[src/rtl/pdec_defs_pkg.sv]
// Shared types for the pdec sequencer: decoder configuration word, PLUT size and FSM states.
package pdec_defs;

  localparam int PLUT_ENTRIES = 32;
  localparam int PLUT_AW      = $clog2(PLUT_ENTRIES);

  typedef struct packed {
    logic [2:0] bpp;
    logic       lrform;
    logic       packed_en;
    logic       bgnd;
    logic [1:0] pluta;
  } pdec;

  typedef enum logic [2:0] {
    ST_IDLE,
    ST_LOAD,
    ST_WAIT,
    ST_EMIT,
    ST_DONE
  } pdec_ctrl_state_e;

endpackage

[src/rtl/pdec_plut_rf.sv]
// 32x16 PLUT register file: one write port, every entry visible in parallel.
module pdec_plut_rf
  import pdec_defs::*;
(
  input  logic                           aclk,
  input  logic                           areset,
  input  logic                           wr_en,
  input  logic [PLUT_AW-1:0]             wr_addr,
  input  logic [15:0]                    wr_data,
  output logic [PLUT_ENTRIES-1:0][15:0]  rd_data
);

  always_ff @(posedge aclk or posedge areset) begin
    if (areset) begin
      rd_data <= '0;
    end else if (wr_en) begin
      rd_data[wr_addr] <= wr_data;
    end
  end

endmodule

[src/rtl/pdec_ctrl.sv]
// Sequencer for the pdec pixel decoder: one pixel in flight at a time, results
// returned on a valid/ready stream, with a bounded wait for the decoder.
module pdec_ctrl
  import pdec_defs::*;
#(
  parameter int PDEC_LAT   = 2,
  parameter int TMO_CYCLES = 16
) (
  input  logic                          aclk,
  input  logic                          areset,
  input  logic                          cfg_valid,
  output logic                          cfg_ready,
  input  pdec                           cfg_pdec,
  input  logic [31:0]                   cfg_pre0,
  input  logic                          plut_wr_en,
  input  logic [PLUT_AW-1:0]            plut_wr_addr,
  input  logic [15:0]                   plut_wr_data,
  output logic                          plut_wr_ready,
  input  logic                          s_pix_valid,
  output logic                          s_pix_ready,
  input  logic [15:0]                   s_pix_data,
  input  logic                          s_pix_last,
  input  logic                          abort,
  output logic [15:0]                   pdec_pixel,
  output pdec                           pdec_cfg,
  output logic [31:0]                   pdec_pre0,
  output logic [PLUT_ENTRIES-1:0][15:0] pdec_plut,
  input  logic                          pdec_busy,
  input  logic                          pdec_data_ready,
  input  logic [15:0]                   pdec_amv,
  input  logic [15:0]                   pdec_pres,
  input  logic                          pdec_transparent,
  output logic                          m_valid,
  input  logic                          m_ready,
  output logic [15:0]                   m_amv,
  output logic [15:0]                   m_pres,
  output logic                          m_transparent,
  output logic                          m_last,
  output logic                          busy,
  output logic                          cel_done,
  output logic                          err_timeout
);

  localparam int TMO_LIMIT = PDEC_LAT + TMO_CYCLES - 1;
  localparam int CNT_W     = $clog2(TMO_LIMIT + 1);
  localparam logic [CNT_W-1:0] CNT_RDY = CNT_W'(PDEC_LAT - 1);
  localparam logic [CNT_W-1:0] CNT_TMO = CNT_W'(TMO_LIMIT);

  pdec_ctrl_state_e state, state_n;
  logic [CNT_W-1:0] wait_cnt;
  logic             last_p0;
  logic             cfg_hs, pix_hs, plut_we;
  logic             cap_rdy, cap_tmo, capture;
  logic             unused_pdec_busy;

  // The decoder's busy status carries no information beyond data_ready here.
  assign unused_pdec_busy = pdec_busy;

  assign cfg_hs  = (state == ST_IDLE) && cfg_valid;
  assign pix_hs  = s_pix_ready && s_pix_valid;
  assign plut_we = plut_wr_ready && plut_wr_en;
  assign cap_rdy = (state == ST_WAIT) && (wait_cnt >= CNT_RDY) && pdec_data_ready;
  assign cap_tmo = (state == ST_WAIT) && (wait_cnt == CNT_TMO) && !pdec_data_ready;
  assign capture = (cap_rdy || cap_tmo) && !abort;

  pdec_plut_rf u_plut (
    .aclk    (aclk),
    .areset  (areset),
    .wr_en   (plut_we),
    .wr_addr (plut_wr_addr),
    .wr_data (plut_wr_data),
    .rd_data (pdec_plut)
  );

  always_comb begin
    state_n = state;
    unique case (state)
      ST_IDLE: if (cfg_valid)           state_n = ST_LOAD;
      ST_LOAD: if (s_pix_valid)         state_n = ST_WAIT;
      ST_WAIT: if (cap_rdy || cap_tmo)  state_n = ST_EMIT;
      ST_EMIT: if (m_ready)             state_n = m_last ? ST_DONE : ST_LOAD;
      ST_DONE:                          state_n = ST_IDLE;
      default:                          state_n = ST_IDLE;
    endcase
    if (abort && (state != ST_IDLE)) state_n = ST_IDLE;
  end

  // Control: status outputs are registered decodes of the next state.
  always_ff @(posedge aclk or posedge areset) begin
    if (areset) begin
      state         <= ST_IDLE;
      cfg_ready     <= 1'b1;
      plut_wr_ready <= 1'b1;
      s_pix_ready   <= 1'b0;
      m_valid       <= 1'b0;
      cel_done      <= 1'b0;
      busy          <= 1'b0;
      err_timeout   <= 1'b0;
      wait_cnt      <= '0;
    end else begin
      state         <= state_n;
      cfg_ready     <= (state_n == ST_IDLE);
      plut_wr_ready <= (state_n == ST_IDLE);
      s_pix_ready   <= (state_n == ST_LOAD);
      m_valid       <= (state_n == ST_EMIT);
      cel_done      <= (state_n == ST_DONE);
      busy          <= (state_n != ST_IDLE);
      if (cfg_hs)                 err_timeout <= 1'b0;
      else if (cap_tmo && !abort) err_timeout <= 1'b1;
      if (pix_hs)                 wait_cnt <= '0;
      else if (state == ST_WAIT)  wait_cnt <= wait_cnt + 1'b1;
    end
  end

  // Data: latched configuration, pixel stage (_p0) and output register.
  always_ff @(posedge aclk or posedge areset) begin
    if (areset) begin
      pdec_cfg      <= '0;
      pdec_pre0     <= '0;
      pdec_pixel    <= '0;
      last_p0       <= 1'b0;
      m_amv         <= '0;
      m_pres        <= '0;
      m_transparent <= 1'b0;
      m_last        <= 1'b0;
    end else begin
      if (cfg_hs) begin
        pdec_cfg  <= cfg_pdec;
        pdec_pre0 <= cfg_pre0;
      end
      if (pix_hs) begin
        pdec_pixel <= s_pix_data;
        last_p0    <= s_pix_last;
      end
      if (capture) begin
        m_amv         <= pdec_amv;
        m_pres        <= pdec_pres;
        m_transparent <= pdec_transparent;
        m_last        <= last_p0;
      end
    end
  end

endmodule

[config.mk]
export PLATFORM = ihp-sg13g2
export DESIGN_NAME = pdec_ctrl
export DESIGN_NICKNAME = d
export VERILOG_FILES = /design/src/rtl/pdec_defs_pkg.sv /design/src/rtl/pdec_plut_rf.sv /design/src/rtl/pdec_ctrl.sv
export SDC_FILE = /design/constraint.sdc
export NUM_CORES = 1
export LEC_CHECK = 0
export ABC_AREA = 1
export CORE_MARGIN = 30
export CORE_UTILIZATION = 40
export DETAILED_ROUTE_END_ITERATION = 7
export DONT_BUFFER_PORTS = 1
export RECOVER_POWER = 100
export REMOVE_ABC_BUFFERS = 1
export SKIP_LAST_GASP = 1
export SLEW_MARGIN = 10
export SYNTH_ARGS = -nofsm -noshare
export SYNTH_HDL_FRONTEND = slang
export SYNTH_SLANG_ARGS = --single-unit
[constraint.sdc]
create_clock -name aclk -period 17.4 [get_ports aclk]
set_input_delay 0.87 -clock aclk [delete_from_list [all_inputs] [get_ports aclk]]
set_output_delay 0.87 -clock aclk [all_outputs]
set_load 0.01 [all_outputs]
==> results of run 1 <==
[sequential cells by signal, indices dropped and copies added (netlist names)]
register        count
last_p0             1
m_valid             1
m_last              1
m_pres             16
u_plut.rd_data    512
s_pix_ready         1
err_timeout         1
pdec_cfg            8
plut_wr_ready       1
busy                1
pdec_pre0          32
m_amv              16
state               2
pdec_pixel         16
m_transparent       1
wait_cnt            5
cel_done            1
[cell usage after synthesis, types with 6 or more instances]
master    instances  area, um^2
nor2_1           16         116
mux2_1           57        1030
nor3_2            9         147
buf_1            55         399
o21ai_1         514        4660
nand3_1          42         381
buf_4            88        1280
dfrbpq_1        616       30200
nand2_1         535        3880
nand2_2          96        1050
inv_1            32         174
buf_2            19         172
buf_8             6         142
[power breakdown]
part	switching (uW)	internal [uW]	total, uW
clock	412	809	1220
combinational	194	156	350
sequential	407	2520	2930
total	1010	3480	4500
[metrics by stage]
step                      cell area [um^2]  power [uW]  hold slack, ns
after floorplan                      41900        3090           0.264
after global placement               44300        3270           0.291
after detailed placement             44300        3300           0.280
after CTS                            48700        4520           0.286
after global routing                 48500        4640           0.299
final                                48500        4500           0.286
[worst paths after layout]
kind	startpoint	endpoint	slack, ns
worst max-delay path	plut_wr_en	u_plut.rd_data[2]	14.30
worst min-delay path	wait_cnt[4]	wait_cnt[4]	0.29
worst max register to register	plut_wr_ready	u_plut.rd_data[2]	14.66
worst min register to register	wait_cnt[4]	wait_cnt[4]	0.29
max in group asynchronous	areset	u_plut.rd_data[450]	14.60
min in group asynchronous	areset	u_plut.rd_data[3]	0.80
[kinds of logic (layout without fill, tap and decap cells)]
group	count (synthesis)	after routing	synth area share, %
buffers and inverters	208	465	5.33
multiplexers	57	57	2.35
AND/OR/NAND/NOR	714	714	13.0
flip-flops	616	616	68.6
AO/OA/AOI/OAI	519	519	10.7
[per-layer routing]
metal | routed length, um | part of all wire, % | GRT usage [%]
Metal2 | 55500 | 45 | 21.4
Metal3 | 65200 | 53 | 19.2
Metal4 | 3000 | 2.4 | 0.134
Metal5 | 158 | 0.13 | 0
[area by class of cell]
class / instances / share of cell area [%]
flip-flops and latches: 616 / 62.3
repair buffers: 331 / 4.96
clock buffers: 97 / 9.08
multi-input cells: 1290 / 23.2
inverters: 37 / 0.438
[worst register-to-register path, stage by stage, from the launching register on]
cell      delay, ns
dfrbpq_1       0.21
nor4_1         1.10
nand2_1        0.62
buf_1          0.22
buf_1          0.17
buf_1          0.17
nand2_1        0.07
o21ai_1        0.06
==> results.toml, run 1 <==
[placement]
placed_cells = 2274
portBuffers = 0
pre_cts_slack_ns = 13.68
dp.final_hpwl_mm = 101
gp_congestion = 0.665

[cells_and_area]
final_util_pct = 44.5
nFillCells = 6080
area_delta_synth_final_pct = 10.1
insertedDiodeCount = 0
num-nets-final = 2490
stdcell_count = 2371
layout_common_cells = "dfrbpq_1 (616), nand2_1 (592), o21ai_1 (514), buf_1 (331), buf_16 (97)"
final_common_cell = "dfrbpq_1"
regArea_um2 = 30200
drive_gt1_share_pct = 6.37
multiInputGateArea_um2 = 11300

[run_status]
status = "complete, but fails checks"
violations = "fanout limit"

[setup_path]
cp-end-kind = "flop"
cp_common_cell = "buf_1"
rr_worst_depth = 7
crit_arrival_ns = 3.29
cp_max_fo = 8
path_class = "input pin to flop"
path_buf_inv = 4
start_kind = "input pin"
slowest_delay_ns = 1.06
crit_path_cell_trace = "inv_1 -> nor4_1 -> nand2_1 -> buf_1 -> buf_1 -> buf_1 -> nand2_1 -> o21ai_1"
cp_slowest_cell = "nor4_1"
crit_family = "simple AND/OR/NAND/NOR gates"
cp.depth = 8
required_ns = 17.60

[hold_path]
whs_path_depth = 2
worstHoldPathType = "flop to flop"

[power]
power_density_nw_per_um2 = 92.9
leakage_uw = 4.12
ir_worst_vdd_v = 0.00495

[timing]
rsz0062_at_grt = "false"
fmax_mhz = 323
fin_ws_ns = 14.30
fin_worst_skew_ns = 0.0332
period_minus_slack_ns = 3.10
max_slew_margin_pct = 43.7
worst_slew_pin_slew_ns = 1.41
min_period_over_period_pct = 17.8
setup_tns_ns = 0
setup_violations = 0
drv_fanout = 1
maxSlewViolCount = 0
final_hold_viol_count = 0

[floorplan]
core_area_um2 = 109000
die_height_um = 392
rows = 87
n_tap_cell = 0
io-pin-count = 729
dieArea_um2 = 153000
initial_core_util_pct = 40.4
die-width_um = 392

[clock_tree]
numCtsBuffers = 94
hold_buffers = 0
root_buffer = "buf_16"
cts_resized = 0
cts.sinks = 616
clk_pin_slew_worst_paths_ns = 0.02
clk_latency_ns = 0.35
h-tree-depth = 4
clockBufferDepth = 3
postCtsSetupRepairBufs = 0
cts_tree = "built"

[route]
drtPass1Iterations = 4
wl_per_cell_um = 52.2
vias = 16800
routed_wl_mm = 124
drt_iter0_drc = 913
drc = 0
ant_nets = 0
vias_per_cell = 7.11

[logic_synthesis]
ys_seq_elements = 616
ys_types = 23
syn_area_per_cell_um2 = 20.8
synth_cells = 2114
synth-main-ff-cell = "dfrbpq_1"
seq_area_frac_synth_pct = 68.6
ys.warnings.count = 1
syn_area_um2 = 44000

[global_routing]
grt_pass1_vias = 16700
grt_pass1_wl_mm = 167
grt_max_degree = 17
overflow = 0
antenna_found_initial = 0
track_usage_pct = 10.2

[flow_run]
cap_violations = 0
Note: power is estimated with default switching activity, not from simulation.
==> inputs of run 2 (changes only) <==
==> constraint.sdc (replaced) <==
create_clock -name aclk -period 2.8 [get_ports aclk]
set_input_delay 0.14 -clock aclk [delete_from_list [all_inputs] [get_ports aclk]]
set_output_delay 0.14 -clock aclk [all_outputs]
set_load 0.01 [all_outputs]
==> results.toml, run 2 (same netlist as run 1, synthesis figures left out) <==
[clock_tree]
clk_pin_slew_worst_paths_ns = 0.02
clockBufferDepth = 3
clk_latency_ns = 0.35
numCtsBuffers = 94
cts.sinks = 616
cts_tree = "built"
postCtsSetupRepairBufs = 0
h-tree-depth = 4
root_buffer = "buf_16"

[global_routing]
overflow = 0
track_usage_pct = 10.6
antenna_found_initial = 0
grt_pass1_wl_mm = 173
grt_max_degree = 17
grt_pass1_vias = 17200

[floorplan]
core_area_um2 = 109000
die_height_um = 392
rows = 87
initial_core_util_pct = 40.4
n_tap_cell = 0
die-width_um = 392
dieArea_um2 = 153000
io-pin-count = 729

[flow_run]
cap_violations = 0

[power]
pwr-share-clk_pct = 27.0
leakage_uw = 4.06
switching_power_uw = 6400
intPower_uw = 21800
power_density_nw_per_um2 = 560
pwr-share-seq_pct = 64.7
ir_worst_vdd_v = 0.0115
p_sw_share_pct = 22.7
combPwrFrac_pct = 8.3

[setup_path]
rr_worst_depth = 10
r2r-end = "m_pres[9]"
r2r_start = "cel_done"
start_kind = "flop"
crit_start = "cel_done"
endpoint = "m_pres[9]"
reg2reg_slack_ns = 0.82
crit_arrival_ns = 2.19
required_ns = 3.01
path_class = "flop to flop"
cp_max_fo = 8
cp-end-kind = "flop"

[timing]
final_hold_viol_count = 0
maxSlewViolCount = 0
worst_slew_pin_slew_ns = 0.420
min_period_over_period_pct = 70.8
setup_tns_ns = 0
period_minus_slack_ns = 1.98
fin_worst_skew_ns = 0.0182
fin_ws_ns = 0.818
rsz0062_at_grt = "false"
max_slew_margin_pct = 83.3
setup_violations = 0
fmax_mhz = 505
drv_fanout = 1

[placement]
placed_cells = 2286
pre_cts_slack_ns = 1.05
dp.final_hpwl_mm = 102
placedInstanceArea_um2 = 44400
gp_congestion = 0.667
portBuffers = 0

[route]
vias_per_cell = 7.09
drtPass1Iterations = 5
ant_nets = 0
routed_wl_mm = 129
vias = 17600
drc = 0
wl_per_cell_um = 52.1
drt_iter0_drc = 1220

[cells_and_area]
layout_common_cells = "dfrbpq_1 (616), nand2_1 (579), o21ai_1 (514), buf_1 (332), dlygate4sd3_1 (100)"
top_register = "u_plut.rd_data"
insertedDiodeCount = 0
final_util_pct = 46.1
final_common_cell = "dfrbpq_1"
largest_reg_flops = 512
stdcell_count = 2483
final_cell_area_um2 = 50300
area_delta_synth_final_pct = 14.2
drive_gt1_share_pct = 7.01
reg.largest.list = "u_plut.rd_data: 512 flops, pdec_pre0: 32 flops"
num-nets-final = 2602

[run_status]
violations = "fanout limit"
status = "complete, but fails checks"

[hold_path]
worstHoldPathType = "input pin to flop"
min_from = "plut_wr_addr[3]"
## run 2: cell types whose count changed in the layout (fill, tap and decap cells not counted), sizes merged
cell and change:
dlygate4sd3 +100, buf +12
## run 2: worst min-delay path by stage
stage                          end  slack (ns)  depth (start not counted)
2_1_floorplan            m_amv[15]        0.25                          2
6_report       u_plut.rd_data[339]        0.08                          3
3_3_place_gp            m_pres[11]        0.26                          2
3_5_place_dp            m_pres[11]        0.26                          2
4_1_cts                  m_pres[6]      0.0006                          4
5_1_grt        u_plut.rd_data[254]        0.05                          2
## run 2: layout make-up
class | count | area, um^2
fillers | 5924 | 58700
flip-flops and latches | 616 | 30200
multi-input cells | 1290 | 11300
clock buffers | 97 | 4400
repair buffers | 443 | 4150
inverters | 37 | 218
## run 2: repair_timing
item                      4_1_cts  5_1_grt
hold endpoints to repair      100        1
hold buffers                   99        1
resized for setup               0        0
## run 2: stage by stage
step / hold WS [ns] / total power, uW
floorplan: 0.249 / 19200
global placement: 0.256 / 20400
detailed placement: 0.258 / 20500
CTS: 0.000580 / 28200
global route: 0.0486 / 29000
finish: 0.0765 / 28200
## run 2: per-layer routing
metal	wire length, um	global-route usage, %
Metal5	948	0.152
Metal4	3810	0.194
Metal3	66000	19.5
Metal2	58700	22.7
## run 2: power groups by stage
stage	Clock (uW)	Combinational (uW)	Sequential [uW]
after CTS	7620	2310	18300
final	7600	2340	18200
after global routing	7940	2610	18400
after detailed placement	0	2210	18300
after floorplan	0	1700	17500
after global placement	0	2060	18300
## run 2: critical path: stages (launching register included)
cell	delay, ns
dfrbpq_1	0.26
nor2_1	0.21
nand2_1	0.12
nor2b_1	0.15
nand2_2	0.07
nand2_1	0.05
buf_1	0.19
buf_1	0.22
nand3_1	0.17
nand2_2	0.06
dlygate4sd3_1	0.37
==> inputs of run 3 (changes only) <==
==> constraint.sdc (replaced) <==
create_clock -name aclk -period 1.66 [get_ports aclk]
set_input_delay 0.083 -clock aclk [delete_from_list [all_inputs] [get_ports aclk]]
set_output_delay 0.083 -clock aclk [all_outputs]
set_load 0.01 [all_outputs]
==> results.toml, run 3 (same netlist as run 1, synthesis figures left out) <==
[placement]
gp_congestion = 0.672
portBuffers = 0
placedInstanceArea_um2 = 45200
placed_cells = 2350
dp.final_hpwl_mm = 104

[route]
drtPass1Iterations = 5
wl_metal3_mm = 69.7
drc = 0
wl_per_cell_um = 52.1
drt_iter0_drc = 1309
vias = 18300
vias_per_cell = 7.15
wl_metal2_mm = 59.4
dr.max_layer_used = "Metal5"
ant_nets = 0
metal4_length_mm = 3.90
routed_wl_mm = 133

[timing]
fin_worst_skew_ns = 0.0173
setup_tns_ns = 0
final_hold_viol_count = 0
fmax_mhz = 634
worst_slew_pin_slew_ns = 0.516
rsz0062_at_grt = "false"
period_minus_slack_ns = 1.58
maxSlewViolCount = 0
whs_ns = 0.0504
max_slew_margin_pct = 79.4
setup_violations = 0
drv_fanout = 1
min_period_over_period_pct = 95.1

[clock_tree]
h-tree-depth = 4
clockBufferDepth = 3
root_buffer = "buf_16"
clk_pin_slew_worst_paths_ns = 0.02
numCtsBuffers = 94
cts.sinks = 616
cts_tree = "built"
clk_latency_ns = 0.35

[setup_path]
r2r-end = "m_amv[7]"
required_ns = 1.87
rr_worst_depth = 9
reg2reg_slack_ns = 0.08
cp_max_fo = 7
crit_arrival_ns = 1.79
start_kind = "flop"
cp-end-kind = "flop"
r2r_start = "cel_done"
path_class = "flop to flop"

[cells_and_area]
stdcell_count = 2557
layout_common_cells = "dfrbpq_1 (616), nand2_1 (584), o21ai_1 (514), buf_1 (369), dlygate4sd3_1 (109)"
largest_reg_flops = 512
reg.largest.list = "u_plut.rd_data: 512 flops, pdec_pre0: 32 flops"
area_delta_synth_final_pct = 15.9
num-nets-final = 2676
final_cell_area_um2 = 51000
drive_gt1_share_pct = 7.78
final_common_cell = "dfrbpq_1"
insertedDiodeCount = 0
top_register = "u_plut.rd_data"

[run_status]
status = "complete, but fails checks"
violations = "fanout limit"

[power]
finalPower_uw = 47700
leakage_uw = 4.02
power_density_nw_per_um2 = 935
ir_worst_vdd_v = 0.0332

[floorplan]
dieArea_um2 = 153000
n_tap_cell = 0
die_height_um = 392
io-pin-count = 729
die-width_um = 392
initial_core_util_pct = 40.4
rows = 87
core_area_um2 = 109000

[global_routing]
track_usage_pct = 10.9
antenna_found_initial = 0
grt_pass1_vias = 17800
overflow = 0
grt_max_degree = 17
grt_pass1_wl_mm = 179

[flow_run]
cap_violations = 0

[hold_path]
whs_endpoint = "err_timeout"
whs_path_depth = 5
min_from = "pdec_data_ready"
worstHoldPathType = "input pin to flop"
==> run 3: worst max path at each step <==
stage | start | to | slack, ns | depth (start not counted)
after floorplan | areset | busy | -8.96 | 1
after global placement | cel_done | pdec_cfg[2] | 0.29 | 6
after detailed placement | cel_done | pdec_pre0[29] | 0.25 | 6
after CTS | cel_done | m_pres[12] | 0.15 | 9
after global routing | plut_wr_ready | u_plut.rd_data[20] | 0.02 | 7
final | cel_done | m_amv[7] | 0.08 | 9
==> run 3: metal layers <==
layer / GRT usage (%) / up-vias
Metal5: 0.0353 / -
Metal1: - / 8403
Metal2: 23.1 / 9240
Metal3: 20.4 / 595
Metal4: 0.147 / 34
==> run 3: final cells by class <==
cell class                 count  area [um^2]
fill                        5885        57900
timing repair buffer         517         4920
sequential                   616        30200
clock buffer                  97         4400
multi-input combinational   1290        11300
inverter                      37          218
==> run 3: what timing repair did <==
item                                    in CTS  in global routing
gates resized for setup                      0                  1
setup buffers                                0                  1
hold buffers                               107                  2
hold endpoints to repair                   106                  3
endpoints found under the setup margin       0                  4
==> run 3: metrics by stage <==
step           setup slack, ns  util, %
4_1_cts                  0.145     47.1
5_1_grt                 0.0180     46.8
2_1_floorplan            -8.96        -
6_report                0.0820     46.8
3_3_place_gp             0.290     41.5
3_5_place_dp             0.247     41.5
==> run 3: power breakdown <==
part           internal, uW  switching [uW]  total, uW
logic                  1840            2190       4030
clock network          8480            4390      12900
registers             26400            4390      30800
==> run 3: worst max-delay path, cell delays in order, from the launching register on <==
cell,delay (ns)
dfrbpq_1,0.26
nor2_2,0.10
nand2_2,0.07
nor2b_2,0.08
nand2_2,0.07
nand2_2,0.08
buf_1,0.17
nand3_1,0.14
dlygate4sd3_1,0.44
nand2_1,0.06
